[src/rtl/spectrum_agc_ctrl_pkg.sv]
// Shared types and helpers for the spectrum-path automatic gain controller.
// Holds the controller state encoding, the internal shift width and the leading-one search.
package spectrum_agc_ctrl_pkg;

    localparam int COEFF_W = 6;

    typedef enum logic [1:0] {
        IDLE   = 2'd0,
        ACCUM  = 2'd1,
        CALC   = 2'd2,
        DECIDE = 2'd3
    } agc_state_e;

    // Index of the highest set bit; an all-zero word reports position 0.
    function automatic logic [4:0] msb_pos(input logic [31:0] val);
        logic [4:0] pos;
        pos = '0;
        for (int i = 0; i < 32; i++) begin
            if (val[i]) pos = i[4:0];
        end
        return pos;
    endfunction

endpackage

[src/rtl/agc_msb_encode.sv]
// Registered 32-bit leading-one priority encoder.
// One cycle latency; free-running, no flow control.
module agc_msb_encode
    import spectrum_agc_ctrl_pkg::*;
(
    input  logic        clk,
    input  logic        rst,
    input  logic [31:0] val_i,
    output logic [4:0]  msb_o
);

    logic [4:0] msb_q;

    always_ff @(posedge clk or posedge rst) begin
        if (rst) msb_q <= '0;
        else     msb_q <= msb_pos(val_i);
    end

    assign msb_o = msb_q;

endmodule

[src/rtl/spectrum_agc_ctrl.sv]
// Per-frame peak tracker driving the gain-stage bit-select shift (fast attack, held decay).
// Peak is reported one cycle after the last sample; a new shift appears three cycles after it.
module spectrum_agc_ctrl
    import spectrum_agc_ctrl_pkg::*;
#(
    parameter int BITWIDTH    = 7,
    parameter int FFT_POINT   = 512,
    parameter int HEADROOM    = 1,
    parameter int HOLD_FRAMES = 8,
    parameter int COEFF_MAX   = 16
) (
    input  logic                  clk,
    input  logic                  rst,
    input  logic                  en_sync_in,
    input  logic [BITWIDTH+1:0]   cnt_sync_in,
    input  logic [31:0]           para_in0,
    input  logic                  agc_en,
    input  logic [15:0]           manual_coeff,
    output logic [15:0]           scaled_coeff,
    output logic                  coeff_update,
    output logic [31:0]           frame_peak,
    output logic                  peak_valid
);

    localparam int                 CNT_W    = BITWIDTH + 2;
    localparam logic [CNT_W-1:0]   CNT_LAST = CNT_W'(FFT_POINT - 1);
    localparam logic [COEFF_W-1:0] TARGET   = COEFF_W'(15 - HEADROOM);
    localparam logic [COEFF_W-1:0] CMAX     = COEFF_W'(COEFF_MAX);
    localparam logic [7:0]         HOLD_LIM = 8'(HOLD_FRAMES);

    agc_state_e         state_q, state_d;
    logic               frame_act_q, frame_act_d;
    logic [31:0]        acc_q, acc_d;
    logic [31:0]        frame_peak_q, frame_peak_d;
    logic               peak_vld_q, peak_vld_d;
    logic [COEFF_W-1:0] cand_q, cand_d;
    logic [COEFF_W-1:0] coeff_q, coeff_d;
    logic               coeff_upd_q, coeff_upd_d;
    logic [7:0]         hold_q, hold_d;
    logic               frame_done;
    logic [31:0]        sample_max;
    logic [4:0]         msb;
    logic [COEFF_W-1:0] msb_ext;
    logic [7:0]         hold_inc;

    assign sample_max = (para_in0 > acc_q) ? para_in0 : acc_q;

    // Capture path runs independently of CALC/DECIDE so back-to-back frames lose nothing.
    always_comb begin
        acc_d        = acc_q;
        frame_act_d  = frame_act_q;
        frame_peak_d = frame_peak_q;
        peak_vld_d   = 1'b0;
        frame_done   = 1'b0;
        if (en_sync_in) begin
            if (cnt_sync_in == '0) begin
                acc_d       = para_in0;
                frame_act_d = 1'b1;
            end else if (frame_act_q) begin
                acc_d = sample_max;
                if (cnt_sync_in == CNT_LAST) begin
                    frame_peak_d = sample_max;
                    peak_vld_d   = 1'b1;
                    frame_act_d  = 1'b0;
                    frame_done   = 1'b1;
                end
            end
        end
    end

    // Encoder sees the peak as it is written, so its result is ready during CALC.
    agc_msb_encode u_msb_encode (
        .clk   (clk),
        .rst   (rst),
        .val_i (frame_peak_d),
        .msb_o (msb)
    );

    assign msb_ext  = {1'b0, msb};
    assign hold_inc = hold_q + 8'd1;

    always_comb begin
        state_d = state_q;
        cand_d  = cand_q;
        coeff_d = coeff_q;
        hold_d  = hold_q;
        case (state_q)
            IDLE, ACCUM: begin
                if (frame_done)       state_d = CALC;
                else if (frame_act_d) state_d = ACCUM;
                else                  state_d = IDLE;
            end
            CALC: begin
                cand_d = (msb_ext > TARGET) ? (msb_ext - TARGET) : '0;
                if (cand_d > CMAX) cand_d = CMAX;
                state_d = DECIDE;
            end
            DECIDE: begin
                if (agc_en) begin
                    if (cand_q > coeff_q) begin
                        coeff_d = cand_q;
                        hold_d  = '0;
                    end else if (cand_q == coeff_q) begin
                        hold_d = '0;
                    end else if (hold_inc >= HOLD_LIM) begin
                        coeff_d = cand_q;
                        hold_d  = '0;
                    end else begin
                        hold_d = hold_inc;
                    end
                end
                state_d = frame_act_d ? ACCUM : IDLE;
            end
            default: state_d = IDLE;
        endcase
        if (!agc_en) begin
            coeff_d = (manual_coeff > 16'(COEFF_MAX)) ? CMAX : manual_coeff[COEFF_W-1:0];
            hold_d  = '0;
        end
    end

    assign coeff_upd_d = (coeff_d != coeff_q);

    always_ff @(posedge clk or posedge rst) begin
        if (rst) begin
            state_q      <= IDLE;
            frame_act_q  <= 1'b0;
            acc_q        <= '0;
            frame_peak_q <= '0;
            peak_vld_q   <= 1'b0;
            cand_q       <= '0;
            coeff_q      <= '0;
            coeff_upd_q  <= 1'b0;
            hold_q       <= '0;
        end else begin
            state_q      <= state_d;
            frame_act_q  <= frame_act_d;
            acc_q        <= acc_d;
            frame_peak_q <= frame_peak_d;
            peak_vld_q   <= peak_vld_d;
            cand_q       <= cand_d;
            coeff_q      <= coeff_d;
            coeff_upd_q  <= coeff_upd_d;
            hold_q       <= hold_d;
        end
    end

    assign scaled_coeff = {{(16-COEFF_W){1'b0}}, coeff_q};
    assign coeff_update = coeff_upd_q;
    assign frame_peak   = frame_peak_q;
    assign peak_valid   = peak_vld_q;

endmodule

[config.mk]
export PLATFORM = ihp-sg13g2
export DESIGN_NAME = spectrum_agc_ctrl
export DESIGN_NICKNAME = d
export VERILOG_FILES = /design/src/rtl/spectrum_agc_ctrl_pkg.sv /design/src/rtl/agc_msb_encode.sv /design/src/rtl/spectrum_agc_ctrl.sv
export SDC_FILE = /design/constraint.sdc
export NUM_CORES = 1
export LEC_CHECK = 0
export ABC_AREA = 1
export BUFFER_PORTS_ARGS = -buffer_cell sg13g2_buf_2
export CORE_ASPECT_RATIO = 0.5
export CORE_MARGIN = 24
export CORE_UTILIZATION = 58
export CTS_BUF_LIST = sg13g2_buf_2
export DETAILED_ROUTE_END_ITERATION = 7
export GPL_ROUTABILITY_DRIVEN = 0
export PLACE_DENSITY = 0.91
export SKIP_CTS_REPAIR_TIMING = 1
export SYNTH_ARGS = -nofsm -noshare
export SYNTH_HDL_FRONTEND = slang
export SYNTH_SLANG_ARGS = --single-unit
[constraint.sdc]
create_clock -name clk -period 2.7 [get_ports clk]
set_clock_uncertainty 0.15 [all_clocks]
set_input_delay 0 -clock clk [delete_from_list [all_inputs] [get_ports clk]]
set_output_delay 0 -clock clk [all_outputs]
set_load 0.01 [all_outputs]
* Word-level counts from Yosys, hierarchy flattened
Index checks and enable logic that the tools add are counted.
** Word-level totals
- Flip-flop bits (word level) :: 94
- Word-level logic and storage cells :: 95
- Output and inout port bits :: 50
- Bits of input ports :: 61
** Operators by class
- Eq/ne operators :: 7
- Reductions and logical operators :: 6
- $add $sub $neg :: 2
- Bitwise gates (word level) :: 1
- Muxes and demuxes :: 62
- $lt $le $gt $ge :: 6
** Operators by type and width (number)
- $mux W32 :: 7
- $mux W5 :: 16
- $mux W6 :: 8
- $mux W8 :: 5
- $gt A32 B32 Y1 :: 1
- $mux W4 :: 8
- $gt A16 B5 Y1 const B :: 1
- $mux W3 :: 4
- $mux W1 :: 10
- $eq A9 B9 Y1 const B :: 1
- $logic_not A9 Y1 :: 1
- $add A8 B1 Y8 const B :: 1
- $ge A8 B4 Y1 const B :: 1
- $eq A6 B6 Y1 :: 1
- $gt A6 B5 Y1 const B :: 1
- $gt A6 B6 Y1 :: 1
- $mux W2 :: 3
- $ne A6 B6 Y1 :: 1
- $pmux W2 S3 :: 1
- $sub A5 B4 Y6 const B :: 1
- $gt A5 B4 Y1 const B :: 1
- $eq A2 B2 Y1 const B :: 2
- $reduce_and A4 Y1 :: 1
- $eq A2 B1 Y1 const B :: 1
- other kinds (6) :: 6

* Depth between registers and ports, before layout
Gate-level depths: netlist of the first run.
- Depth in word-level cells :: 37
- Gate-level depth with buffers :: 46
- Mapped depth without buffers :: 46

* Modules after synthesis
A second synthesis of the first run with hierarchy kept.
** Second synthesis, totals
- Cells, all modules :: 882
- Area total of the unflattened synthesis :: 11436.0 µm²
** Modules (own cells, without submodules)
- spectrum_agc_ctrl :: times used 1, cells each 786, sequential area each 4066.1 µm², area each 10300.2 µm²
- agc_msb_encode :: times used 1, cells each 96, sequential area each 244.9 µm², area each 1135.8 µm²

* Worst setup path after synthesis of the first run
Ideal clock, no wire load.
- Path type :: reg2reg
- Start point :: register acc_q[19]
- End point :: register u_msb_encode.msb_q[0], in the netlist u_msb_encode.msb_o[0]
- Data required time :: 2.434 ns
- Slack :: 0.232 ns
- Data arrival time :: 2.202 ns
- Library setup time :: 0.116 ns
- Stages on the path, launching flop included :: 39
- Buffers on the path :: 1
- Path through :: dfrbpq_1 xor2_1 nor2_2 nand4_1 nor2_1 nor2b_2 nand4_1 nand2_2 buf_8 o21ai_1 o21ai_1 nand2_1 nand2_1 nand2_2 nand2_2 nand2_2 nand2_2 nand2_2 [3 not listed] nand2_2 nand2_2 nand2_2 nand2_2 nand2_2 nand2_2 nand2_2 nand2_2 nand2_2 nand2_2 nand2_2 nand2_2 nand2_2 nand2_2 nand2_2 nand2_2 nand2_2 nand2_2
** On the way
- Word-level cells in the longest chain between the ends :: 37
** RTL lines
- from (decl) :: RTL line spectrum_agc_ctrl.sv:33 : logic [31:0] acc_q, acc_d;
- from (signal assigned) :: RTL line spectrum_agc_ctrl.sv:128 : acc_q <= '0;
- from (signal assigned) :: RTL line spectrum_agc_ctrl.sv:138 : acc_q <= acc_d;
- $gt A32 B32 Y1 :: RTL line spectrum_agc_ctrl.sv:46 : assign sample_max = (para_in0 > acc_q) ? para_in0 : acc_q;
- $mux W32 (*) :: RTL line spectrum_agc_ctrl.sv:46
- $mux W32 (*) :: RTL line spectrum_agc_ctrl.sv:61 : if (cnt_sync_in == CNT_LAST) begin
- $mux W32 (*) :: RTL line spectrum_agc_ctrl.sv:59 : end else if (frame_act_q) begin
- $mux W32 (*) :: RTL line spectrum_agc_ctrl.sv:56 : if (cnt_sync_in == '0) begin
- $mux W32 (*) :: RTL line spectrum_agc_ctrl.sv:55 : if (en_sync_in) begin
- $mux W1 :: RTL line spectrum_agc_ctrl_pkg.sv:19 : if (val[i]) pos = i[4:0];
- $mux W2 (2 in series) :: RTL line spectrum_agc_ctrl_pkg.sv:19
- $mux W3 (4 in series) :: RTL line spectrum_agc_ctrl_pkg.sv:19
- $mux W4 (8 in series) :: RTL line spectrum_agc_ctrl_pkg.sv:19
- $mux W5 (15 in series) :: RTL line spectrum_agc_ctrl_pkg.sv:19
- $mux W5 (*) :: RTL line spectrum_agc_ctrl_pkg.sv:19
- to (signal assigned) :: RTL line agc_msb_encode.sv:16 : else msb_q <= msb_pos(val_i);
- to (decl) :: RTL line agc_msb_encode.sv:12 : logic [4:0] msb_q;
Mark *: on every way between the ends. The rest lies on a longest branch, timed or not.
A chain may end at the register's enable or synchronous reset.

* Worst setup path in the final report of the first run
- Start point :: register acc_q[17]
- End point :: register u_msb_encode.msb_q[0], in the netlist u_msb_encode.msb_o[0]
** RTL lines
- $gt A32 B32 Y1 :: RTL line spectrum_agc_ctrl.sv:46
- $mux W32 :: RTL line spectrum_agc_ctrl.sv:46
- $mux W32 :: RTL line spectrum_agc_ctrl.sv:61
- $mux W32 :: RTL line spectrum_agc_ctrl.sv:59
- $mux W32 :: RTL line spectrum_agc_ctrl.sv:56
- $mux W32 :: RTL line spectrum_agc_ctrl.sv:55
- named net frame_peak_d[10] :: RTL line spectrum_agc_ctrl.sv:34 : logic [31:0] frame_peak_q, frame_peak_d;
- $mux W4 (6 in series) :: RTL line spectrum_agc_ctrl_pkg.sv:19
- $mux W5 (16 in series) :: RTL line spectrum_agc_ctrl_pkg.sv:19
The timed path passes the listed nets, and every way through them passes these cells.

==> summary.md, run 1 <==
| Metric | Value |
|---|---|
| CTS H-tree lvls | 4 |
| Multiplexer area fraction after synthesis | 0 |
| Failing checks | max-fanout violations, negative setup slack |
| Crit Path Category | flop to flop |
| Wire length of the first global-routing pass | 35.0 mm |
| Distinct cell type count after synthesis | 31 |
| CP startpoint kind | flop |
| Most frequent CP cell | nand2_2 |
| Metal3 wire length | 10.7 mm |
| Required time worst endpoint | 2.78 ns |
| Final Cell Area | 0.0129 mm² |
| Sequential element share of the synthesized area | 0.426 |
| Antenna-violating nets left | 0 |
| Cells after synthesis | 784 |
| Worst-case clock buffer depth | 2 |
| Simple-gate share of the synthesized area | 0.256 |
| Syn avg cell area | 12.9 µm² |
| DR vias | 6532 |
| WL per Instance | 25.3 µm |
| Worst slew margin | 0.867 |
| LEAKAGE | 357 nW |
| Tap cells | 0 |
| Row count | 24 |
| Max-Cap Viols | 0 |
| Grt total ovfl | 0 |
| Max FO, Critical Path | 8 |
| Boundary pin count | 111 |
| Final Setup Violations | 2 |
| Final Hold Viols | 0 |
| Max-fanout violation count | 1 |
| Setup TNS | -0.329 ns |
| Synth top area cells | dfrbpq_1 (43%), o21ai_1 (10%), nand2_1 (9.7%) |
| TritonRoute pass-1 iters | 5 |
| Core Box Area | 0.0169 mm² |
| Yosys warns | 1 |
| Vias in the first global route | 5608 |
| DRT Wirelength | 26.2 mm |
| Clock-pin slew of the registers on the worst-case setup and hold paths | 0.08 ns |
| Max VDD drop | 0.00415 V |
| Post-placement setup slack | -0.0566 ns |
| Element type at the critical path end | flop |
| Most common cell after layout, fill and taps aside | nand2_1 |
| CTS tree | done |
| DP Area | 0.0114 mm² |
| Xor/xnor cell area share of the yosys netlist | 0.0129 |
| Crit path DAT | 3.00 ns |
| Period utilization | 1.08 |
| IO buf count | 100 |
| Yosys reg bits | 88 |
| Fin crit period | 2.91 ns |
| Final net count | 1091 |
| CP top delay family | simple AND/OR/NAND/NOR gates |
| Clock latency on the worst-skew pair | 0.35 ns |
| Die height | 141 µm |
| Root Driver | buf_2 |
| Final WS setup | -0.212 ns |
| Clock sink count | 88 |
| Compound-Gate Fraction of Synth Area | 0.206 |
| Hold WC Path Type | input port to flop |
| DR vias/cell | 6.31 |
| Chip width | 235 µm |
| Number of DRC markers in iteration 0 | 697 |
| Fraction of layout cells with a size suffix above 1 | 0.214 |
| Final max-slew violation count | 0 |
| CP max-delay cell | dfrbpq_2 |
| Synth area leader | dfrbpq_1 |
| Die area | 0.0332 mm² |
| Status | finished, violations left |
| P&R area growth vs syn | 27.6% |
| Initial antenna violation count | 0 |
| Critical Path Max Stage Delay | 0.22 ns |
| Gr usage total | 0.0890 |
| Achievable Freq | 0.343 GHz |
| DR DRC count | 0 |
| Total power | 0.00353 W |
| Initial Utilization | 0.598 |
| Metal4 routed WL | 2.24 mm |
| Largest family of logic cells by synthesized area | simple AND/OR/NAND/NOR gates |
| Unrepaired setup endpoints after global routing | yes |
| Most frequent cells in the layout | nand2_1 (123), buf_2 (122), o21ai_1 (114) |
| Post-Syn Area | 0.0101 mm² |
| Metal2 wire length | 13.2 mm |
| Largest net degree at the start of global routing | 17 |
| Transition time of the tightest slew-check pin | 0.335 ns |
| Synth top area share | 0.426 |
| Crit path buffers/inverters | 6 |
| Power Density | 273 mW/mm² |
| Post-detail-place hpwl | 18.5 mm |
| N_diodes | 0 |
| CTS buffer count | 17 |
-- synthesized netlist by cell type --
master / number
tielo: 1
buf_8: 2
a221oi_1: 1
a21o_1: 29
xor2_1: 4
nor2b_1: 6
and2_1: 4
nor4_1: 6
buf_1: 29
inv_4: 1
o21ai_1: 114
nand2_1: 136
nor2b_2: 1
nand2b_1: 10
buf_4: 4
nor3_2: 2
a21oi_2: 1
nand3b_1: 1
inv_2: 14
inv_1: 106
nor3_1: 13
nand2_2: 29
nor2_1: 78
xnor2_1: 5
dfrbpq_1: 88
and3_1: 1
a22oi_1: 14
nand4_1: 9
a21oi_1: 55
nand3_1: 16
nor2_2: 4
-- flip-flops by register name, indices dropped and copies added, names as in the netlist --
name                count
acc_q                  32
frame_peak             32
coeff_q                 6
cand_q                  5
u_msb_encode.msb_o      5
hold_q                  3
state_q                 2
coeff_update            1
frame_act_q             1
peak_valid              1
-- layout make-up --
cell class / count / area, µm²
Clock buffer: 17 / 154
Clock inverter: 8 / 43.5
Fill cell: 691 / 4010
Inverter: 121 / 699
Multi-Input combinational cell: 539 / 4980
Sequential cell: 88 / 4310
Tie cell: 10 / 72.6
Timing Repair Buffer: 253 / 2670
-- worst register-to-register path: cells and delay by family (launching register included) --
family / cells / stage delay [ns]
buffers and inverters: 6 / 0.47
AO/OA/AOI/OAI: 3 / 0.32
flip-flops: 1 / 0.22
AND/OR/NAND/NOR: 30 / 1.62
-- cells by family after synthesis --
| logic type | Yosys count |
|---|---|
| AND/OR/NAND/NOR | 316 |
| AO/OA/AOI/OAI | 214 |
| buffers and inverters | 156 |
| flip-flops | 88 |
| XOR/XNOR | 9 |
| other | 1 |
-- power by group --
part           total, W  internal, W  switching, W
logic           0.00101     0.000415      0.000595
clock network  0.000431     0.000132      0.000299
registers       0.00209      0.00200     0.0000860
-- path summary, 6_finish.rpt --
path	startpoint	end	slack, ns	cells past startpoint
max in group asynchronous	rst	acc_q[14]$_DFFE_PP0P_	1.40	6
worst max register to register	acc_q[17]$_DFFE_PP0P_	u_msb_encode.msb_o[0]$_DFF_PP0_	-0.21	39
worst min-delay path	cnt_sync_in[3]	frame_peak[1]$_DFF_PP0_	0.04	8
worst max-delay path	acc_q[17]$_DFFE_PP0P_	u_msb_encode.msb_o[0]$_DFF_PP0_	-0.21	39
worst min register to register	u_msb_encode.msb_o[0]$_DFF_PP0_	cand_q[0]$_DFFE_PP0P_	0.16	2
min in group asynchronous	rst	cand_q[0]$_DFFE_PP0P_	0.41	4
-- layer usage --
| layer | track usage | share of wire | vias to the layer above |
|---|---|---|---|
| Metal2 | 0.230 | 0.50 | 3013 |
| Metal4 | 0.000404 | 0.085 | 18 |
| Metal3 | 0.137 | 0.41 | 416 |
| Metal1 | - | - | 3085 |
| Metal5 | 0 | 0.0044 | - |
-- stage by stage --
| stage | util | std cells | hold slack, ns |
|---|---|---|---|
| 2_1_floorplan | - | 793 | -0.0359 |
| 3_3_place_gp | 0.672 | 936 | 0.0572 |
| 3_5_place_dp | 0.672 | 936 | 0.0740 |
| 4_1_cts | 0.684 | 961 | -0.290 |
| 5_1_grt | 0.763 | 1036 | 0.0292 |
| 6_report | 0.763 | 1036 | 0.0425 |
Note: power is estimated with default switching activity, not from simulation.
==> inputs of run 2 (changes only) <==
--- a/config.mk
+++ b/config.mk
@@ -7,9 +7,11 @@
 export LEC_CHECK = 0
 export ABC_AREA = 1
 export BUFFER_PORTS_ARGS = -buffer_cell sg13g2_buf_2
+export CELL_PAD_IN_SITES_DETAIL_PLACEMENT = 0
+export CELL_PAD_IN_SITES_GLOBAL_PLACEMENT = 1
 export CORE_ASPECT_RATIO = 0.5
 export CORE_MARGIN = 24
-export CORE_UTILIZATION = 58
+export CORE_UTILIZATION = 44
 export CTS_BUF_LIST = sg13g2_buf_2
 export DETAILED_ROUTE_END_ITERATION = 7
 export GPL_ROUTABILITY_DRIVEN = 0
==> summary.md, run 2 (synthesis results as in run 1) <==
| Metric | Value |
|---|---|
| Status | finished, violations left |
| Failing checks | max-fanout violations, negative setup slack |
| Final max-slew violation count | 0 |
| Storage element area | 0.00431 mm² |
| Internal power | 0.00254 W |
| Tap cells | 0 |
| R2r startpoint | acc_q[13]$_DFFE_PP0P_ |
| RR Endpoint | u_msb_encode.msb_o[0]$_DFF_PP0_ |
| Max-Cap Viols | 0 |
| Clock latency on the worst-skew pair | 0.35 ns |
| Transition time of the tightest slew-check pin | 0.415 ns |
| Unrepaired setup endpoints after global routing | yes |
| Hold depth | 10 |
| Row count | 27 |
| Flop pwr share | 0.603 |
| DR vias | 5704 |
| Boundary pin count | 111 |
| Gr usage total | 0.0725 |
| Hold path startpoint | cnt_sync_in[6] |
| Hold slack | 0.0581 ns |
| Period utilization | 1.02 |
| # fillers | 1223 |
| Antenna-violating nets left | 0 |
| Clock sink count | 88 |
| CTS tree | done |
| Fraction of layout cells with a size suffix above 1 | 0.191 |
| Post-detail-place hpwl | 18.6 mm |
| Die area | 0.0408 mm² |
| Critical Path Max Stage Delay | 0.20 ns |
| CP top delay family | simple AND/OR/NAND/NOR gates |
| Vias in the first global route | 5440 |
| Reg2Reg Setup Slack | -0.07 ns |
| Worst-case clock buffer depth | 2 |
| Crit Path Category | flop to flop |
| Final Setup Violations | 2 |
| Chip width | 263 µm |
| Wire length of the first global-routing pass | 34.5 mm |
| CP max-delay cell | dfrbpq_1 |
| Achievable Freq | 0.361 GHz |
| R2R depth | 43 |
| Final WS setup | -0.0667 ns |
| Power share of the combinational group | 0.273 |
| Clock share of power | 0.125 |
| Total power | 0.00345 W |
| Post-placement setup slack | -0.110 ns |
| Element type at the critical path end | flop |
| Most common cell after layout, fill and taps aside | nand2_1 |
| Initial antenna violation count | 0 |
| Core Box Area | 0.0219 mm² |
| Required time worst endpoint | 2.79 ns |
| DR vias/cell | 5.54 |
| Grt total ovfl | 0 |
| Max FO, Critical Path | 7 |
| Worst Hold Path EP | frame_peak[4]$_DFF_PP0_ |
| NetSw | 0.000915 W |
| Final Hold Viols | 0 |
| Most frequent CP cell | nand2_2 |
| CP startpoint kind | flop |
| WL per Instance | 22.7 µm |
| DRT Wirelength | 23.4 mm |
| Fin crit period | 2.77 ns |
| TritonRoute pass-1 iters | 4 |
| Max-fanout violation count | 1 |
| N_diodes | 0 |
| Final net count | 1085 |
| CTS buffer count | 17 |
| Area occupied by multi-input gates | 0.00489 mm² |
| Crit path buffers/inverters | 2 |
| Largest net degree at the start of global routing | 17 |
| Max VDD drop | 0.00675 V |
| IO buf count | 100 |
| Initial Utilization | 0.463 |
| Clock-pin slew of the registers on the worst-case setup and hold paths | 0.08 ns |
| Hold WC Path Type | input port to flop |
| DR DRC count | 0 |
| Die height | 155 µm |
| P&R area growth vs syn | 25.6% |
| Root Driver | buf_2 |
| Worst slew margin | 0.835 |
| Crit path DAT | 2.86 ns |
| Power Density | 271 mW/mm² |
| LEAKAGE | 647 nW |
| CTS H-tree lvls | 4 |
| Number of DRC markers in iteration 0 | 263 |
| Most frequent cells in the layout | nand2_1 (129), buf_2 (119), o21ai_1 (114) |
| Sw frac | 0.265 |
==> run 2: cell types whose count changed in the layout (fill, tap and decap cells not counted), moves of 2 or more <==
| cell | delta |
|---|---|
| buf_2 | -3 |
| buf_1 | +3 |
| nand2_1 | +6 |
| a21oi_2 | -8 |
| a21oi_1 | +8 |
| inv_1 | +2 |
| nor2_1 | +5 |
| dlygate4sd3_1 | -5 |
| nand2_2 | -6 |
| nor2_2 | -5 |
==> run 2: metal layers <==
layer	part of all wire	GRT usage	routed length [µm]	vias up
Metal1	-	-	-	3068
Metal3	0.43	0.118	10100	110
Metal5	0.0032	0	75	-
Metal4	0.029	0	674	5
Metal2	0.54	0.179	12500	2521
==> run 2: power groups by stage <==
stage / clock network [W] / logic (W) / registers (W)
CTS: 0.000445 / 0.000863 / 0.00208
detailed placement: 0 / 0.000858 / 0.00212
global placement: 0 / 0.000839 / 0.00211
finish: 0.000431 / 0.000942 / 0.00208
floorplan: 0 / 0.000599 / 0.00211
global route: 0.000492 / 0.00106 / 0.00209
==> run 2: final cells by class <==
cell class,count,share of cell area
flip-flops and latches,88,0.339
repair buffers,247,0.201
tie cells,10,0.00570
multi-input cells,539,0.384
inverters,121,0.0543
clock inverters,8,0.00342
clock buffers,17,0.0121
==> run 2: how the worst max path moves through the flow <==
stage	startpoint	endpoint	slack, ns	cells after the start
6_report	acc_q[13]$_DFFE_PP0P_	u_msb_encode.msb_o[0]$_DFF_PP0_	-0.07	43
5_1_grt	acc_q[14]$_DFFE_PP0P_	u_msb_encode.msb_o[0]$_DFF_PP0_	-0.30	40
4_1_cts	acc_q[13]$_DFFE_PP0P_	u_msb_encode.msb_o[0]$_DFF_PP0_	-0.12	42
3_5_place_dp	acc_q[13]$_DFFE_PP0P_	u_msb_encode.msb_o[0]$_DFF_PP0_	-0.11	42
3_3_place_gp	acc_q[3]$_DFFE_PP0P_	u_msb_encode.msb_o[0]$_DFF_PP0_	-0.01	40
2_1_floorplan	acc_q[19]$_DFFE_PP0P_	u_msb_encode.msb_o[0]$_DFF_PP0_	0.23	38
==> run 2: worst reg2reg max path: cells and delay by family, from the launching register on <==
family                 cells  stage delay, ns
AOI/OAI and AO/OA          4            0.35
DFF                        1            0.20
and+or+nand+nor           37            1.78
buffers and inverters      2            0.15
==> run 2: per-stage QoR <==
step | area [µm²] | util | cells | setup TNS (ns)
2_1_floorplan | 10200 | - | 793 | 0
3_3_place_gp | 11500 | 0.524 | 943 | -0.0148
3_5_place_dp | 11500 | 0.524 | 943 | -0.150
4_1_cts | 11700 | 0.533 | 968 | -0.183
5_1_grt | 12700 | 0.581 | 1030 | -0.790
6_report | 12700 | 0.581 | 1030 | -0.110
